## src/rtl/sprite_layer.sv

```systemverilog
// Tile sprite layer: per-frame descriptor load from game-state RAM,
// per-pixel priority select and tile ROM fetch with optional mirroring.
module sprite_layer #(
    parameter int          NUM_OBJ     = 4,
    parameter int          TILE_SHIFT  = 2,
    parameter int          TILE_IDX_W  = 6,
    parameter int          COORD_W     = 9,
    parameter int          RAM_AW      = 5,
    parameter int          RAM_BASE    = 0,
    parameter logic [23:0] TRANSPARENT = 24'hFF00FF,
    localparam int         ROM_AW      = TILE_IDX_W + 2 * TILE_SHIFT,
    localparam int         OBJ_W       = (NUM_OBJ > 1) ? $clog2(NUM_OBJ) : 1
) (
    input  logic                  i_clk,
    input  logic                  i_rst_n,
    input  logic                  i_lcd_clk,
    input  logic                  i_lcd_data_enable,
    input  logic [COORD_W-1:0]    i_x,
    input  logic [COORD_W-1:0]    i_y,
    input  logic [23:0]           i_rom_data,
    input  logic [7:0]            i_ram_data,
    output logic [ROM_AW-1:0]     o_rom_address,
    output logic [RAM_AW-1:0]     o_ram_address,
    output logic [23:0]           o_color,
    output logic                  o_layer_active,
    output logic [OBJ_W-1:0]      o_obj_index,
    output logic                  o_table_busy
);

    localparam int               TS    = 1 << TILE_SHIFT;
    localparam int               CNT_W = $clog2(NUM_OBJ * 4);
    localparam logic [COORD_W:0] TSE   = (COORD_W + 1)'(TS);

    typedef enum logic [2:0] {
        L_IDLE, L_ADDR, L_WAIT, L_READ, L_COMMIT
    } load_t;

    typedef enum logic [2:0] {
        P_IDLE, P_HIT, P_ADDR, P_WAIT, P_DATA
    } pix_t;

    load_t lst;
    pix_t  pst;

    logic [CNT_W-1:0] cnt;
    logic [OBJ_W-1:0] slot;
    logic             de_d;
    logic             lcd_d;
    logic             trig;
    logic             lcd_edge;

    logic [7:0]            sh_x    [NUM_OBJ];
    logic [7:0]            sh_y    [NUM_OBJ];
    logic [TILE_IDX_W-1:0] sh_tile [NUM_OBJ];
    logic [1:0]            sh_mir  [NUM_OBJ];
    logic                  sh_en   [NUM_OBJ];

    logic [7:0]            act_x    [NUM_OBJ];
    logic [7:0]            act_y    [NUM_OBJ];
    logic [TILE_IDX_W-1:0] act_tile [NUM_OBJ];
    logic [1:0]            act_mir  [NUM_OBJ];
    logic                  act_en   [NUM_OBJ];

    logic [COORD_W-1:0] cx, cy;
    logic [COORD_W:0]   cxe, cye;
    logic [NUM_OBJ-1:0] hit;
    logic [OBJ_W-1:0]   win, win_q;
    logic               hit_q;
    logic [TILE_SHIFT-1:0] c, r, cp, rp;
    logic [ROM_AW-1:0]  rom_next;

    assign trig     = i_lcd_data_enable && !de_d && (i_y == '0);
    assign lcd_edge = i_lcd_clk && !lcd_d;
    assign slot     = OBJ_W'(cnt >> 2);

    always_ff @(posedge i_clk or negedge i_rst_n) begin
        if (!i_rst_n) begin
            lst           <= L_IDLE;
            cnt           <= '0;
            de_d          <= 1'b0;
            o_ram_address <= '0;
            o_table_busy  <= 1'b0;
            for (int i = 0; i < NUM_OBJ; i++) begin
                sh_x[i]     <= '0;
                sh_y[i]     <= '0;
                sh_tile[i]  <= '0;
                sh_mir[i]   <= '0;
                sh_en[i]    <= 1'b0;
                act_x[i]    <= '0;
                act_y[i]    <= '0;
                act_tile[i] <= '0;
                act_mir[i]  <= '0;
                act_en[i]   <= 1'b0;
            end
        end else begin
            de_d <= i_lcd_data_enable;
            unique case (lst)
                L_IDLE: begin
                    if (trig) begin
                        lst           <= L_ADDR;
                        cnt           <= '0;
                        o_ram_address <= RAM_AW'(RAM_BASE);
                        o_table_busy  <= 1'b1;
                    end
                end
                L_ADDR: lst <= L_WAIT;
                L_WAIT: lst <= L_READ;
                L_READ: begin
                    unique case (cnt[1:0])
                        2'd0: sh_x[slot] <= i_ram_data;
                        2'd1: sh_y[slot] <= i_ram_data;
                        2'd2: begin
                            sh_mir[slot]  <= i_ram_data[7:6];
                            sh_tile[slot] <= TILE_IDX_W'(i_ram_data[5:0]);
                        end
                        2'd3: sh_en[slot] <= i_ram_data[7];
                    endcase
                    if (cnt == CNT_W'(NUM_OBJ * 4 - 1)) begin
                        lst <= L_COMMIT;
                    end else begin
                        cnt           <= cnt + 1'b1;
                        o_ram_address <= RAM_AW'(RAM_BASE + int'(cnt) + 1);
                        lst           <= L_ADDR;
                    end
                end
                L_COMMIT: begin
                    for (int i = 0; i < NUM_OBJ; i++) begin
                        act_x[i]    <= sh_x[i];
                        act_y[i]    <= sh_y[i];
                        act_tile[i] <= sh_tile[i];
                        act_mir[i]  <= sh_mir[i];
                        act_en[i]   <= sh_en[i];
                    end
                    o_table_busy <= 1'b0;
                    lst          <= L_IDLE;
                end
                default: lst <= L_IDLE;
            endcase
        end
    end

    // Extra MSB keeps x+TS from wrapping, so edge sprites are clipped
    assign cxe = {1'b0, cx};
    assign cye = {1'b0, cy};

    for (genvar g = 0; g < NUM_OBJ; g++) begin : g_hit
        logic [COORD_W:0] xl, yl;
        assign xl     = (COORD_W + 1)'(act_x[g]);
        assign yl     = (COORD_W + 1)'(act_y[g]);
        assign hit[g] = act_en[g] && (cxe >= xl) && (cxe < xl + TSE)
                     && (cye >= yl) && (cye < yl + TSE);
    end

    always_comb begin
        win = '0;
        for (int i = NUM_OBJ - 1; i >= 0; i--) begin
            if (hit[i]) win = OBJ_W'(i);
        end
    end

    assign c        = TILE_SHIFT'(cx - COORD_W'(act_x[win]));
    assign r        = TILE_SHIFT'(cy - COORD_W'(act_y[win]));
    assign cp       = act_mir[win][1] ? ~c : c;
    assign rp       = act_mir[win][0] ? ~r : r;
    assign rom_next = {act_tile[win], rp, cp};

    always_ff @(posedge i_clk or negedge i_rst_n) begin
        if (!i_rst_n) begin
            pst            <= P_IDLE;
            lcd_d          <= 1'b0;
            cx             <= '0;
            cy             <= '0;
            hit_q          <= 1'b0;
            win_q          <= '0;
            o_rom_address  <= '0;
            o_color        <= '0;
            o_layer_active <= 1'b0;
            o_obj_index    <= '0;
        end else begin
            lcd_d <= i_lcd_clk;
            if (lcd_edge) begin
                cx  <= i_x;
                cy  <= i_y;
                pst <= P_HIT;
            end else begin
                unique case (pst)
                    P_IDLE: pst <= P_IDLE;
                    P_HIT: begin
                        hit_q <= |hit;
                        win_q <= win;
                        if (|hit) o_rom_address <= rom_next;
                        pst <= P_ADDR;
                    end
                    P_ADDR: pst <= P_WAIT;
                    P_WAIT: pst <= P_DATA;
                    P_DATA: begin
                        if (hit_q && i_rom_data != TRANSPARENT) begin
                            o_color        <= i_rom_data;
                            o_layer_active <= 1'b1;
                            o_obj_index    <= win_q;
                        end else begin
                            o_color        <= '0;
                            o_layer_active <= 1'b0;
                            o_obj_index    <= '0;
                        end
                        pst <= P_IDLE;
                    end
                    default: pst <= P_IDLE;
                endcase
            end
        end
    end

endmodule

```

## config.mk

```make
export PLATFORM = ihp-sg13g2
export DESIGN_NAME = sprite_layer
export DESIGN_NICKNAME = d
export VERILOG_FILES = /design/src/rtl/sprite_layer.sv
export SDC_FILE = /design/constraint.sdc
export NUM_CORES = 1
export LEC_CHECK = 0
export BUFFER_PORTS_ARGS = -buffer_cell sg13g2_buf_2
export CELL_PAD_IN_SITES_DETAIL_PLACEMENT = 1
export CELL_PAD_IN_SITES_GLOBAL_PLACEMENT = 1
export CORE_ASPECT_RATIO = 1.75
export CORE_MARGIN = 20
export CORE_UTILIZATION = 51
export CTS_BUF_LIST = sg13g2_buf_8
export DETAILED_ROUTE_END_ITERATION = 7
export PLACE_DENSITY_LB_ADDON = 0.08
export SLEW_MARGIN = 5
export SYNTH_ARGS = -nofsm -noshare
export SYNTH_HDL_FRONTEND = slang
export SYNTH_SLANG_ARGS = --single-unit
```

## constraint.sdc

```tcl
create_clock -name i_clk -period 2.8 [get_ports i_clk]
set_clock_uncertainty 0.2 [all_clocks]
set_input_delay 0.28 -clock i_clk [delete_from_list [all_inputs] [get_ports i_clk]]
set_output_delay 0.28 -clock i_clk [all_outputs]
set_load 0.02 [all_outputs]
```

==> reports/metrics.csv <==
stage;metric;value;unit
status;status;finished clean;
grt;overflow;0;
critical_path;worst_path_max_fanout;8;
clock_network;cts_tree;built;
timing;final-hold-violation-count;0;
drt;num_vias;11920;
timing;finalMaxSlewViolations;0;
grt;grt_pass1_wl;92260;µm
placement;portBuffers;96;
finish;fin_cells;1709;
finish;insertedDiodeCount;0;
pwr;pwr-share-comb;0.132;
timing;timing.final.crit_period;2623;ps
grt;initial_antenna_violation_count;0;
yosys;synth_top_cells_by_area;dfrbpq_1, mux2_1, o21ai_1;
floorplan;fp.dieArea;0.07353;mm²
clock_network;clockRootBuffer;buf_8;
finish;final_layout_size_suffix_gt1_frac;0.1094;
clock_network;numCtsBuffers;43;
critical_path;critical_path.n_buffers_inverters;1;
clock_network;max-clock-path-buffers;3;
critical_path;slowest_delay;270;ps
timing;timing.slew.headroom;0.7428;
critical_path;crit_slowest_cell;dfrbpq_1;
critical_path;path_class;reg -> reg;
yosys;yosysWarnings;1;
placement;place_worst_setup_slack;97.72;ps
finish;num-fill-cells;3211;
yosys;post_synth.cell_area_avg;18.26;µm²
yosys;cell_count_after_synthesis;1475;
clock_network;clk_transition_reported_paths;30;ps
yosys;synth_seq_cells;272;
floorplan;die_w;213.7;µm
critical_path;timing.critical_path.cells;and4_2 -> nand3_1 -> a22oi_1 -> nand4_1 -> nor4_2 -> and2_2 -> nand3_1 -> a22oi_1 -> nor2_2 -> buf_8 -> mux4_1 -> a22oi_1 -> xnor2_1 -> o21ai_1;
critical_path;timing.critical_path.arrival;2590;ps
yosys;netlist_area;0.02694;mm²
drt;drt-total-wl;61770;µm
finish;mostFrequentLayoutCells;dfrbpq_1, mux2_1, buf_1;
timing;worst_pin_slew;644.9;ps
pwr;p_switching;1.985;mW
placement;gp_congestion;0.4882;
grt;grt_max_degree;9;
drt;drt-wirelength-per-cell;36.15;µm
timing;setup_violations;0;
yosys;netlist.top_cell.by_area;dfrbpq_1;
timing;totalNegativeSetupSlack;0;ps
pwr;internal_power;8.219;mW
yosys;synth_flop_cell;dfrbpq_1;
yosys;synth_cell_types;38;
drt;post_drt_via_cell_ratio;6.975;
finish;fin_util;0.5747;
floorplan;floorplan.rows;79;
drt;firstDrtPassIters;4;
finish;num-nets-final;1759;
clock_network;cts_sink_count;272;
timing;layout_setup_ws;177.0;ps
critical_path;critPathCaptureType;flop;
finish;mostFrequentLayoutCell;dfrbpq_1;
grt;grt.total_usage;0.1112;
flow_run;maxCapViolCount;0;
finish;area_grow_syn2layout;10.41;%
drt;postRouteAntennaNets;0;
critical_path;start_kind;flop;
timing;number_of_max_fanout_violations_in_the_final_report;0;
floorplan;die_outline_height;344.0;µm
yosys;synth_top_area_share;0.4947;
floorplan;floorplan.initialDensity;0.5206;
pwr;pwr_density_cell;343.2;mW/mm²
floorplan;floorplan.io_pins;97;
critical_path;crit_path_frequent_cell;a22oi_1;
critical_path;required;2760;ps
grt;grt_pass1_vias;11950;
timing;min_period_over_period;0.9368;
pwr;ir_drop;4.161;mV
timing;achievable-frequency;0.3812;GHz
pwr;power.sequential.fraction;0.645;
floorplan;core_area;0.05174;mm²
pwr;cellLeakagePower;1404;nW
drt;detail_route.drc_violations;0;
yosys;seq_area_frac_synth;0.4947;
yosys;synth.net_count;1529;
min_path;hold_path_class;in -> async;
pwr;power.share.switching;0.1945;
pwr;clkPwrFrac;0.223;
clock_network;clock_tree.htree_level_count;3;
clock_network;clock_latency;300;ps
drt;detailedRoute.firstIterationViolations;737;
floorplan;tap-cell-count;0;
placement;post-dp-hpwl;48020;µm
placement;placed_cell_count;1603;
critical_path;cp_top_family;simple AND/OR/NAND/NOR gates;
==> registers in the layout, summed over array words and instances, names as in the netlist, 2 cells and up <==
signal         cells
act_mir            8
act_en             4
pst                3
sh_x              32
sh_en              4
sh_mir             8
o_obj_index        2
cy                 9
lst                3
win_q              2
o_ram_address      5
act_x             32
sh_tile           24
o_rom_address     10
act_tile          24
act_y             32
sh_y              32
o_color           24
cx                 9
==> synthesized netlist by cell type, types with 17 or more instances <==
cell type  instances
nand2_1          105
nor2b_1           32
xnor2_1           26
mux2_1           224
a21oi_1           65
inv_1             86
a21o_1            17
nand4_1           23
nor2_1            63
nand2b_1          41
buf_1             82
nor4_1            21
a221oi_1          36
dfrbpq_1         272
a22oi_1           59
and2_1            25
buf_8             17
o21ai_1          105
nand3_1           36
buf_2             34
nor3_1            25
==> area by class of cell <==
cell class / count / area (µm²) / share of cell area
clock buffers: 49 / 1156 / 0.03886
flip-flops and latches: 272 / 13330 / 0.4483
repair buffers: 334 / 3179 / 0.1069
inverters: 87 / 477.2 / 0.01605
multi-input cells: 967 / 11600 / 0.3899
==> path summary, 6_finish.rpt <==
| path | from | to | slack (ps) | cells after the start |
|---|---|---|---|---|
| worst max-delay path | act_y[10] | o_rom_address[3] | 180 | 14 |
| worst min-delay path | i_rst_n | sh_tile[22] | 70 | 1 |
| worst max register to register | act_y[10] | o_rom_address[3] | 180 | 14 |
| worst min register to register | o_ram_address[4] | o_ram_address[4] | 80 | 1 |
| max in group asynchronous | i_rst_n | cx[2] | 1520 | 5 |
| min in group i_clk | i_ram_data[0] | sh_tile[12] | 70 | 2 |
==> logic make-up after synthesis <==
logic type                after synthesis  synth area share
and+or+nand+nor                       414            0.1372
AOI/OAI and AO/OA                     282            0.1084
xor gates and xnor gates               36           0.01940
DFF                                   272            0.4947
muxes                                 235            0.1644
buffers and inverters                 236           0.07585
==> power by group through the flow <==
| stage | Sequential (mW) | Combinational, mW | Clock (mW) |
|---|---|---|---|
| finish | 6.58 | 1.35 | 2.28 |
| global route | 6.65 | 1.48 | 2.45 |
| floorplan | 6.50 | 0.916 | 0 |
| detailed placement | 6.64 | 1.29 | 0 |
| CTS | 6.59 | 1.35 | 2.31 |
| global placement | 6.61 | 1.26 | 0 |
==> stage by stage <==
step	instance area [µm²]	power, mW	hold WS, ps
floorplan	26940	7.421	63.00
global placement	27660	7.874	63.79
detailed placement	27660	7.935	77.11
CTS	29560	10.24	2.861
global route	29740	10.58	25.29
finish	29740	10.21	67.56
==> worst register-to-register path, stage by stage (launching register included) <==
cell      delay (ps)
dfrbpq_1         270
and4_2           250
nand3_1          160
a22oi_1          120
nand4_1          160
nor4_2           180
and2_2           170
nand3_1          140
a22oi_1          200
nor2_2            70
buf_8            100
mux4_1           200
a22oi_1           80
xnor2_1          110
o21ai_1           80
==> layer usage <==
layer   wire [µm]  share of wire  GRT usage  vias up
Metal1          -              -          -     5889
Metal2      35740           0.58     0.3122     5733
Metal3      23070           0.37     0.1440      293
Metal4       2936          0.048   0.007909        5
Metal5         24        0.00039          0        -
==> timing repair <==
item / in CTS / in global routing
endpoints found under the hold margin: 52 / 10
setup buffers: 0 / 7
resized for setup: 0 / 17
endpoints found under the setup margin: 0 / 10
hold buffers: 46 / 4
No activity file was read; power rests on OpenSTA's default activity.
